===== config.mk =====
export PLATFORM = asap7
export DESIGN_NAME = seq_step_ctrl
export DESIGN_NICKNAME = d
export VERILOG_FILES = /design/src/rtl/seq_pkg.sv /design/src/rtl/seq_table.sv /design/src/rtl/seq_step_ctrl.sv
export SDC_FILE = /design/constraint.sdc
export NUM_CORES = 1
export LEC_CHECK = 0
export ABC_AREA = 1
export BUFFER_PORTS_ARGS = -buffer_cell BUFx2_ASAP7_75t_R
export CAP_MARGIN = 30
export CORE_ASPECT_RATIO = 1.4
export CORE_UTILIZATION = 40
export CORNER = TC
export DETAILED_ROUTE_END_ITERATION = 8
export GPL_ROUTABILITY_DRIVEN = 0
export PLACE_DENSITY = 0.65
export SYNTH_ARGS = -nofsm -noshare
export SYNTH_HDL_FRONTEND = slang
export SYNTH_SLANG_ARGS = --single-unit

===== constraint.sdc =====
# times in ps, capacitances in fF
create_clock -name clk -period 630 [get_ports clk]
set_input_delay 94.5 -clock clk [delete_from_list [all_inputs] [get_ports clk]]
set_output_delay 94.5 -clock clk [all_outputs]
set_load 0.5 [all_outputs]

===== src/rtl/seq_pkg.sv =====
// Shared types and reset constants for the sequence step controller and its table.
package seq_pkg;

    typedef enum logic [1:0] {
        ST_IDLE = 2'd0,
        ST_RUN  = 2'd1,
        ST_FIN  = 2'd2
    } seq_state_e;

    localparam int SEQ_W     = 4;
    localparam int RST_COUNT = 3;
    localparam int DEF_FILL  = 5;

    // Entry i holds the successor of i: 3->0->1->5->2->7->6->4->9->12->3, others ->5.
    localparam logic [15:0][SEQ_W-1:0] DEF_NEXT = {
        4'd5, 4'd5, 4'd5, 4'd3, 4'd5, 4'd5, 4'd12, 4'd5,
        4'd6, 4'd4, 4'd2, 4'd9, 4'd0, 4'd7, 4'd5,  4'd1
    };

    localparam logic [15:0] DEF_TERM = 16'h1000;

endpackage


===== src/rtl/seq_table.sv =====
// Next-state / terminal-flag register file: synchronous write, asynchronous read,
// reloaded with the default sequence on reset.
module seq_table
    import seq_pkg::*;
#(
    parameter int W = 4
) (
    input  logic         clk,
    input  logic         reset,
    input  logic         we_i,
    input  logic [W-1:0] waddr_i,
    input  logic [W-1:0] wnext_i,
    input  logic         wlast_i,
    input  logic [W-1:0] raddr_i,
    output logic [W-1:0] rnext_o,
    output logic         rlast_o
);

    localparam int DEPTH = 1 << W;

    logic [W-1:0]     next_q [DEPTH];
    logic [DEPTH-1:0] term_q;

    always_ff @(posedge clk) begin
        if (reset) begin
            for (int i = 0; i < DEPTH; i++) begin
                // Entries beyond the 16-entry default image fall back to the fill value.
                next_q[i] <= (i < 16) ? W'(DEF_NEXT[i[3:0]]) : W'(DEF_FILL);
                term_q[i] <= (i < 16) ? DEF_TERM[i[3:0]] : 1'b0;
            end
        end else if (we_i) begin
            next_q[waddr_i] <= wnext_i;
            term_q[waddr_i] <= wlast_i;
        end
    end

    assign rnext_o = next_q[raddr_i];
    assign rlast_o = term_q[raddr_i];

endmodule


===== src/rtl/seq_step_ctrl.sv =====
// Run controller: walks the programmable sequence from a seed for a number of laps,
// pulsing wrap on each lap and done when the programmed laps are complete.
module seq_step_ctrl
    import seq_pkg::*;
#(
    parameter int W    = 4,
    parameter int LAPW = 8
) (
    input  logic            clk,
    input  logic            reset,
    input  logic            cfg_we,
    input  logic [W-1:0]    cfg_addr,
    input  logic [W-1:0]    cfg_next,
    input  logic            cfg_last,
    input  logic            start,
    input  logic [W-1:0]    seed,
    input  logic [LAPW-1:0] num_laps,
    input  logic            stop,
    output logic [W-1:0]    count,
    output logic            busy,
    output logic            wrap,
    output logic            done,
    output logic [LAPW-1:0] lap_cnt,
    output logic            cfg_err
);

    seq_state_e      state_q;
    logic [W-1:0]    count_q;
    logic [LAPW-1:0] lap_q;
    logic [LAPW-1:0] laps_q;
    logic            busy_q;
    logic            wrap_q;
    logic            done_q;
    logic            cfg_err_q;

    logic [W-1:0]    count_d;
    logic [LAPW-1:0] lap_d;
    logic            term_hit;
    logic            tbl_we;

    // The table is only writable while idle so a run never sees it change under it.
    assign tbl_we = cfg_we && (state_q == ST_IDLE);
    assign lap_d  = lap_q + 1'b1;

    seq_table #(.W(W)) u_table (
        .clk     (clk),
        .reset   (reset),
        .we_i    (tbl_we),
        .waddr_i (cfg_addr),
        .wnext_i (cfg_next),
        .wlast_i (cfg_last),
        .raddr_i (count_q),
        .rnext_o (count_d),
        .rlast_o (term_hit)
    );

    always_ff @(posedge clk) begin
        if (reset) begin
            state_q   <= ST_IDLE;
            count_q   <= W'(RST_COUNT);
            lap_q     <= '0;
            laps_q    <= '0;
            busy_q    <= 1'b0;
            wrap_q    <= 1'b0;
            done_q    <= 1'b0;
            cfg_err_q <= 1'b0;
        end else begin
            wrap_q    <= 1'b0;
            done_q    <= 1'b0;
            cfg_err_q <= cfg_we && (state_q != ST_IDLE);
            case (state_q)
                ST_IDLE: begin
                    if (start) begin
                        laps_q <= num_laps;
                        if (num_laps != '0) begin
                            count_q <= seed;
                            lap_q   <= '0;
                            busy_q  <= 1'b1;
                            state_q <= ST_RUN;
                        end else begin
                            done_q  <= 1'b1;
                            state_q <= ST_FIN;
                        end
                    end
                end
                ST_RUN: begin
                    // stop wins over the step that would otherwise happen this edge.
                    if (stop) begin
                        busy_q  <= 1'b0;
                        state_q <= ST_IDLE;
                    end else begin
                        count_q <= count_d;
                        if (term_hit) begin
                            wrap_q <= 1'b1;
                            lap_q  <= lap_d;
                            if (lap_d == laps_q) begin
                                busy_q  <= 1'b0;
                                done_q  <= 1'b1;
                                state_q <= ST_FIN;
                            end
                        end
                    end
                end
                ST_FIN:  state_q <= ST_IDLE;
                default: state_q <= ST_IDLE;
            endcase
        end
    end

    assign count   = count_q;
    assign busy    = busy_q;
    assign wrap    = wrap_q;
    assign done    = done_q;
    assign lap_cnt = lap_q;
    assign cfg_err = cfg_err_q;

endmodule


==> results of run 1 <==
## metrics by stage
| stage | area (um2) | std cells |
|---|---|---|
| detailed placement | 84.5 | 767 |
| CTS | 86.1 | 782 |
| floorplan | 80.5 | 632 |
| finish | 86.1 | 782 |
| global placement | 84.5 | 767 |
| global route | 86.1 | 782 |
## critical path, stage by stage, from the launching register on
cell	delay, ps
DFFHQNx1	54
BUFx3	49
INVx1	105
AO21x1	52
AO21x1	24
AO21x1	24
AO21x1	22
AO21x1	20
AO21x1	23
AOI21x1	15
## metal layers
layer	track usage (%)	up-vias	wire, um
M5	2.31	0	38
M7	0	-	0
M3	19.1	253	964
M2	17.2	3046	652
M6	0	0	0
M4	1.41	27	110
M1	-	2175	-
## cells by family (layout without fill, tap and decap cells)
| group | Yosys count | in the layout | synth area share [%] |
|---|---|---|---|
| compound gates | 233 | 233 | 32.4 |
| simple gates | 142 | 142 | 17.0 |
| buf+inv | 141 | 169 | 9.56 |
| flops | 110 | 110 | 39.8 |
| xor+xnor | 6 | 6 | 1.21 |
## worst paths after layout
| kind | endpoint | start | cells after the start |
|---|---|---|---|
| worst min-delay path | cfg_err$_SDFF_PP0_ | cfg_we | 2 |
| worst max register to register | flop | flop | 9 |
| worst min register to register | u_table.next_q[4][0]$_SDFFCE_PN1P_ | u_table.next_q[4][0]$_SDFFCE_PN1P_ | 1 |
| worst max-delay path | flop | flop | 9 |
## registers in the layout, indices dropped and copies added, names as in the netlist, named ones only
name,count
wrap,1
u_table.next_q,64
count,4
state_q,2
u_table.term_q,16
done,1
busy,1
laps_q,8
cfg_err,1
lap_cnt,8
## power breakdown
| group | switching [uW] | internal, uW |
|---|---|---|
| Combinational | 53.7 | 40.7 |
| Sequential | 10.1 | 215 |
| Clock | 68.9 | 39.0 |
| Total | 133 | 295 |
## cell type report
cell class | instances | area (um2) | area share, %
clock inverter | 4 | 0.365 | 0.423
clock buffer | 11 | 1.24 | 1.44
multi-input combinational | 381 | 40.7 | 47.3
tap | 122 | 3.56 | 4.13
timing repair buffer | 42 | 3.08 | 3.57
sequential | 110 | 32.1 | 37.3
inverter | 112 | 5.07 | 5.89
## cell usage after synthesis, drive strengths merged (5+ instances only)
cell type / instances
AND2: 18
AND3: 31
AO21: 89
AO22: 51
AOI21: 23
AOI22: 29
BUF: 29
DFFHQN: 110
INV: 112
NAND2: 45
NOR2: 35
OA21: 16
OA211: 12
OAI21: 11
OR3: 6
XOR2: 5
==> impl_metrics.json, run 1 <==
{
  "antenna_cells": 0,
  "yosysTopAreaCell": "DFFHQNx1",
  "p_leak_uw": 0.0694,
  "crit_path_end_kind": "flop",
  "cts.reportedPaths.clkPinSlew_ps": 30,
  "cts_sinks": 110,
  "synth_seq_area_share_pct": 39.8,
  "slew_headroom_pct": 26.5,
  "start_util_pct": 41.0,
  "async_reset_ff_share_pct": 0,
  "drt_iter0_markers": 108,
  "fp.dieW_um": 14.0,
  "timing.final.ws_setup_ps": 209,
  "die_area_um2": 263,
  "post_cts.repair.setup_buffers": 0,
  "final_core_util_pct": 43.8,
  "period_share_pct": 66.8,
  "startpoint_type": "flop",
  "synth_area_leaders": "DFFHQNx1, AO21x1, AO22x1",
  "grt-ovfl-total": 0,
  "rsz0062_at_grt": "false",
  "htree_levels": 3,
  "outcome": "completed",
  "vias_per_cell": 7.03,
  "required_ps": 681,
  "hold_slack_ps": 41.9,
  "max-cap-violations": 0,
  "clock_tree.root_cell": "BUFx4",
  "grt_max_degree": 34,
  "fin_tns_setup_ps": 0,
  "reg2reg_setup_slack_ps": 209,
  "io_pins": 42,
  "yosys_most_used_dff": "DFFHQNx1",
  "cts_tree": "done",
  "setup_viol": 0,
  "syn_area_per_cell_um2": 0.127,
  "slew_violations": 0,
  "insertion_delay_ps": 69,
  "syn_inst": 632,
  "syn-num-nets": 658,
  "hold_viol": 0,
  "dp_worst_setup_slack_ps": 218,
  "finClkSkew_ps": 5.45,
  "hpwl_um": 1300,
  "yosysWarnings": 1,
  "power.total_uw": 428,
  "grt_use_total_pct": 8.32,
  "fin_crit_ps": 421,
  "layout_common_cells": "DFFHQNx1, INVx1, AO21x1",
  "ys_types": 28,
  "ctsLongestPathBuffers": 2,
  "ant_nets": 0,
  "timing_worst_setup_path_type": "flop to flop",
  "grt_pass1_vias": 5145,
  "drt_wl_total_um": 1770,
  "port_buffers": 41,
  "tightestPinTransition_ps": 235,
  "crit_fanout": 33,
  "die_h_um": 18.8,
  "post_cts_resized": 0,
  "irDropWorstVdd_mv": 1.58,
  "synth_top_area_share_pct": 39.8,
  "hp-class": "primary input to flop",
  "dr.pass1.iters": 4,
  "area_delta_synth_final_pct": 6.97,
  "numCtsBuffers": 9,
  "power_density_nw_per_um2": 4970,
  "arrival_ps": 472,
  "final_common_cell": "DFFHQNx1",
  "synthesis.area_um2": 80.5,
  "synth-seq-cells": 110,
  "fmax_mhz": 2370,
  "coreArea_um2": 197,
  "routedWlPerCell_um": 2.26,
  "grt_pass1_wl_um": 2710,
  "vias": 5501,
  "num-nets-final": 682,
  "cts_hold_buf": 0,
  "fillers": 1005,
  "drc": 0,
  "drive_gt1_share_pct": 19.8,
  "rows": 61
}
(Power assumes the default switching activity.)
==> run 2, diff against run 1 <==
Settings changed: ABC_AREA 1 to 0, PLACE_DENSITY 0.65 to 0.67.
Clock period 630 ps to 345 ps, I/O delays scaled along.
==> run 2 against run 1 <==
Critical path depth fell by 3. Combinational power is 45% higher. Flip-flop and latch count unchanged. Worst hold slack worse by 36 ps. Non-clock buffer count grew 19. Setup slack lost 180 ps. Highest routed layer unchanged.
==> impl_metrics.json, run 2 <==
{
  "outcome": "completed",
  "wl_m3_um": 1000,
  "power_density_nw_per_um2": 8630,
  "hold_viol": 0,
  "path_delay_family": "simple AND/OR/NAND/NOR gates",
  "ant_nets": 0,
  "grt_pass1_vias": 5199,
  "yosysTopAreaCell": "DFFHQNx1",
  "crit_slowest_cell": "DFFHQNx1",
  "required_ps": 404,
  "power_frac_comb_pct": 18.5,
  "antenna_cells": 0,
  "layout_common_cells": "DFFHQNx1, INVx1, OA211x2",
  "start_util_pct": 40.5,
  "max_flop_register": "u_table.next_q",
  "vias": 5619,
  "post_cts_resized": 0,
  "port_buffers": 41,
  "setup_viol": 0,
  "max-cap-violations": 0,
  "die_area_um2": 258,
  "fmax_mhz": 3200,
  "io_pins": 42,
  "die_h_um": 18.6,
  "cts_hold_buf": 1,
  "synth_comb_area_leader": "compound AO/OA/AOI/OAI gates",
  "clkPwrFrac_pct": 28.0,
  "rsz0062_at_grt": "false",
  "coreArea_um2": 195,
  "routedWlPerCell_um": 2.34,
  "synth_top_area_share_pct": 40.7,
  "largest_register_ffs": 64,
  "grt_max_degree": 30,
  "crit_buf_inv": 0,
  "drt_iter0_markers": 176,
  "period_share_pct": 90.7,
  "synth_area_leaders": "DFFHQNx1, OA211x2, INVx1",
  "post_cts.repair.setup_buffers": 0,
  "arrival_ps": 372,
  "rows": 61,
  "crit_fanout": 6,
  "grt-ovfl-total": 0,
  "synth_seq_area_share_pct": 40.7,
  "p_int_uw": 522,
  "insertion_delay_ps": 70,
  "reg2reg_depth": 6,
  "wl_m2_um": 604,
  "final_common_cell": "DFFHQNx1",
  "area_delta_synth_final_pct": 9.05,
  "synth_most_common_cell": "DFFHQNx1",
  "slew_violations": 0,
  "fin_crit_ps": 313,
  "path_cells": "OR5x1 > NOR2x1 > XNOR2x1 > AND5x2 > AND4x1 > OA21x2",
  "ys_types": 34,
  "power.total_uw": 742,
  "p_leak_uw": 0.0710,
  "p_sw_uw": 220,
  "htree_levels": 3,
  "grt_pass1_wl_um": 2680,
  "drc": 0,
  "startpoint_type": "flop",
  "cts_tree": "done",
  "hpwl_um": 1330,
  "drt_wl_total_um": 1760,
  "synth_compound_area_share_pct": 28.9,
  "grt_use_total_pct": 8.24,
  "top_layer_used": "M5",
  "syn-num-nets": 618,
  "tightestPinTransition_ps": 160,
  "dr.pass1.iters": 4,
  "synth-seq-cells": 110,
  "vias_per_cell": 7.48,
  "crit_path_end_kind": "flop",
  "worst_hold_path.num_cells": 2,
  "synthesis.area_um2": 78.8,
  "timing_worst_setup_path_type": "flop to flop",
  "async_reset_ff_share_pct": 0,
  "reg_top3": "u_table.next_q x64, u_table.term_q x16",
  "yosysWarnings": 1,
  "drive_gt1_share_pct": 27.3,
  "yosys_most_used_dff": "DFFHQNx1",
  "yosys.area_share.simple_pct": 18.2,
  "dr_wl_m4_um": 98,
  "syn_inst": 592,
  "cts_sinks": 110,
  "irDropWorstVdd_mv": 2.01,
  "hp-class": "primary input to flop",
  "clock_tree.root_cell": "BUFx4",
  "hold_slack_ps": 6.13,
  "numCtsBuffers": 9,
  "cts.reportedPaths.clkPinSlew_ps": 34,
  "fin_tns_setup_ps": 0,
  "worst-path-stages": 6,
  "switching_share_pct": 29.6,
  "slew_headroom_pct": 49.9,
  "slowest_delay_ps": 76,
  "finClkSkew_ps": 6.90,
  "synth_xor_area_share_pct": 2.46,
  "num-nets-final": 650,
  "synth_common_cells": "DFFHQNx1, INVx1, OA211x2",
  "syn_area_per_cell_um2": 0.133,
  "fp.dieW_um": 13.9,
  "ctsLongestPathBuffers": 2,
  "synth-adder-area-share_pct": 0,
  "seqPwrFrac_pct": 53.5
}
run 2: cell count changes in the layout (fill, tap and decap cells not counted), sizes merged, moves of 10 or more:
cell / before / now
BUF: 53 / 73
AO32: 0 / 19
AO22: 51 / 27
AND4: 1 / 14
AOI21: 23 / 9
INV: 116 / 101
NOR2: 35 / 19
AND3: 31 / 18
OAI22: 0 / 10
OA211: 12 / 50
AO21: 89 / 15
OR3: 6 / 21
OA21: 16 / 5
run 2: area by class of cell:
class	instances	area, um2
Clock buffer	12	1.31
Clock inverter	4	0.846
Fill cell	969	109
Inverter	99	4.33
Multi-Input combinational cell	343	39.0
Sequential cell	110	32.1
Tap cell	122	3.56
Timing Repair Buffer	61	4.78
run 2: worst paths after layout:
kind / startpoint / endpoint / slack, ps
setup / recovery: lap_cnt[3]$_SDFFE_PP0P_ / done$_SDFF_PP0_ / 32
hold / removal: cfg_next[2] / u_table.next_q[0][2]$_SDFFCE_PN0P_ / 6
setup reg to reg: lap_cnt[3]$_SDFFE_PP0P_ / done$_SDFF_PP0_ / 32
hold reg to reg: u_table.next_q[5][0]$_SDFFCE_PN0P_ / u_table.next_q[5][0]$_SDFFCE_PN0P_ / 52
run 2: worst register-to-register path, stage delays in order, from the launching register on:
cell and delay (ps):
DFFHQNx1 76, OR5x1 68, NOR2x1 29, XNOR2x1 30, AND5x2 41, AND4x1 36, OA21x2 24
run 2: logic make-up after synthesis:
| kind of cell | Yosys count |
|---|---|
| AND/OR/NAND/NOR | 153 |
| buffers and inverters | 139 |
| XOR/XNOR | 12 |
| AO/OA/AOI/OAI | 178 |
| flip-flops | 110 |
run 2: power groups by stage:
| stage | logic (uW) | clock network, uW | registers (uW) |
|---|---|---|---|
| 5_1_grt | 143 | 219 | 397 |
| 6_report | 137 | 208 | 397 |
| 3_3_place_gp | 135 | 0 | 413 |
| 2_1_floorplan | 118 | 0 | 411 |
| 3_5_place_dp | 136 | 0 | 413 |
| 4_1_cts | 136 | 211 | 397 |
run 2: metal layers:
metal  vias to the layer above  global-route usage, %
M6                           0                      0
M3                         278                   19.7
M1                        2158                      -
M5                           0                   2.28
M7                           -                      0
M2                        3147                   16.5
M4                          36                   1.12
run 2: per-stage QoR:
stage | util [%] | worst slack [ps] | area (um2) | instances
after floorplan | - | 43.7 | 78.8 | 592
after global placement | 43.0 | 31.2 | 83.7 | 734
after detailed placement | 43.0 | 28.2 | 83.7 | 734
after CTS | 44.1 | 33.8 | 85.9 | 751
after global routing | 44.1 | 25.7 | 85.9 | 751
final | 44.1 | 32.1 | 85.9 | 751
==> run 3, diff against run 2 <==
--- a/config.mk
+++ b/config.mk
@@ -9,4 +9,6 @@
 export BUFFER_PORTS_ARGS = -buffer_cell BUFx2_ASAP7_75t_R
 export CAP_MARGIN = 30
+export CELL_PAD_IN_SITES_DETAIL_PLACEMENT = 1
+export CELL_PAD_IN_SITES_GLOBAL_PLACEMENT = 1
 export CORE_ASPECT_RATIO = 1.4
 export CORE_UTILIZATION = 40
@@ -14,5 +16,5 @@
 export DETAILED_ROUTE_END_ITERATION = 8
 export GPL_ROUTABILITY_DRIVEN = 0
-export PLACE_DENSITY = 0.67
+export PLACE_DENSITY = 0.78
 export SYNTH_ARGS = -nofsm -noshare
 export SYNTH_HDL_FRONTEND = slang
==> constraint.sdc (replaced) <==
# times in ps, capacitances in fF
create_clock -name clk -period 345 [get_ports clk]
set_input_delay 34.5 -clock clk [delete_from_list [all_inputs] [get_ports clk]]
set_output_delay 34.5 -clock clk [all_outputs]
set_load 0.5 [all_outputs]
==> run 3 against run 2 <==
Flip-flop and latch count did not move. Total power up 8.1%. Die area did not move. Critical path depth up 1. Setup slack worse by 22 ps. Critical path type unchanged. Critical endpoint is now count[2]$_SDFFE_PP0P_.
==> impl_metrics.json, run 3 (synthesis results as in run 2) <==
{
  "ant_nets": 0,
  "io_pins": 42,
  "grt_max_degree": 54,
  "vias_per_cell": 7.43,
  "fp.dieW_um": 13.9,
  "dr.pass1.iters": 4,
  "irDropWorstVdd_mv": 2.51,
  "area_delta_synth_final_pct": 10.3,
  "grt_use_total_pct": 9.09,
  "htree_levels": 3,
  "startpoint_type": "flop",
  "post_cts_resized": 0,
  "required_ps": 409,
  "numCtsBuffers": 9,
  "drt_iter0_markers": 120,
  "insertion_delay_ps": 69,
  "final_core_util_pct": 44.6,
  "outcome": "completed",
  "slew_violations": 0,
  "cts_hold_buf": 12,
  "cts_tree": "done",
  "period_share_pct": 97.2,
  "drt_wl_total_um": 1920,
  "rows": 61,
  "die_h_um": 18.6,
  "path_cells": "BUFx6f > INVx1 > OA211x2 > AO21x1 > OA211x2 > OR3x1 > AO32x1",
  "antenna_cells": 0,
  "layout_common_cells": "DFFHQNx1, INVx1, BUFx2",
  "ctsLongestPathBuffers": 2,
  "die_area_um2": 258,
  "max-cap-violations": 0,
  "grt_pass1_wl_um": 2930,
  "tightestPinTransition_ps": 162,
  "hold_viol": 0,
  "fmax_mhz": 2980,
  "crit_slowest_cell": "DFFHQNx2",
  "drive_gt1_share_pct": 28.4,
  "slew_headroom_pct": 49.4,
  "drc": 0,
  "start_util_pct": 40.5,
  "port_buffers": 41,
  "fin_tns_setup_ps": 0,
  "largest_register_ffs": 64,
  "rsz0062_at_grt": "false",
  "cts.reportedPaths.clkPinSlew_ps": 32,
  "hpwl_um": 1430,
  "clock_tree.root_cell": "BUFx4",
  "grt_pass1_vias": 5451,
  "finClkSkew_ps": 5.78,
  "holdCritStartpoint": "stop",
  "power_density_nw_per_um2": 9230,
  "crit_path_end_kind": "flop",
  "p_leak_uw": 0.0729,
  "vias": 5647,
  "crit_fanout": 53,
  "hold_slack_ps": 4.68,
  "setup_viol": 0,
  "cts_sinks": 110,
  "grt-ovfl-total": 0,
  "final_common_cell": "DFFHQNx1",
  "coreArea_um2": 195,
  "post_cts.repair.setup_buffers": 0,
  "hp-class": "primary input to flop",
  "reg_top3": "u_table.next_q x64, u_table.term_q x16",
  "fillers": 1213,
  "arrival_ps": 399,
  "num-nets-final": 659,
  "fin_crit_ps": 335,
  "max_flop_register": "u_table.next_q",
  "cpMostUsedCell": "OA211x2",
  "timing_worst_setup_path_type": "flop to flop",
  "slowest_delay_ps": 62,
  "routedWlPerCell_um": 2.52
}
run 3: cell types whose count changed in the layout (fill, tap and decap cells not counted):
cell / before / now
BUFx2: 43 / 53
BUFx3: 18 / 15
BUFx24: 0 / 2
CKINVDCx5p33: 2 / 0
INVx3: 0 / 2
INVx5: 2 / 0
BUFx10: 1 / 2
BUFx6f: 1 / 2
run 3: final timing paths:
path         depth (start not counted)                                 end  slack (ps)
max                                  7               count[2]$_SDFFE_PP0P_          10
min                                  3                   busy$_SDFFE_PP0P_           5
max reg2reg                          7               count[2]$_SDFFE_PP0P_          10
min reg2reg                          1  u_table.next_q[5][3]$_SDFFCE_PN0P_          53
run 3: area by class of cell:
class	instances	area (um2)	area share [%]
clock inverters	2	0.146	0.168
inverters	99	4.33	4.98
repair buffers	70	5.47	6.29
flip-flops and latches	110	32.1	36.9
multi-input cells	343	39.0	44.9
clock buffers	14	2.32	2.67
well taps	122	3.56	4.09
run 3: stage by stage:
step	setup WS, ps	std cells	instance area [um2]	power [uW]
global route	8.31	760	86.9	820
finish	9.64	760	86.9	802
global placement	27.0	732	83.6	551
floorplan	43.7	592	78.8	529
detailed placement	25.7	732	83.6	552
CTS	18.9	760	86.9	804
run 3: routing by layer:
| metal | vias up | routed length [um] | global-route usage (%) | share of wire, % |
|---|---|---|---|---|
| M2 | 3172 | 656 | 17.6 | 34 |
| M4 | 47 | 126 | 1.99 | 6.6 |
| M5 | 0 | 50 | 2.36 | 2.6 |
| M1 | 2175 | - | - | - |
| M3 | 253 | 1080 | 21.8 | 57 |
| M6 | 0 | 0 | 0 | 0 |
| M7 | - | 0 | 0 | 0 |
run 3: where the power goes:
| part | internal [uW] | leakage [uW] | switching (uW) |
|---|---|---|---|
| Clock | 137 | 0.00341 | 126 |
| Sequential | 388 | 0.0241 | 8.52 |
| Combinational | 60.8 | 0.0455 | 81.8 |
| Total | 585 | 0.0729 | 217 |
run 3: worst max-delay path, delay by kind of cell, from the launching register on:
kind            cells  cell delay, ps
buf+inv             2              81
compound gates      4             142
simple gates        1              30
flops               1              62
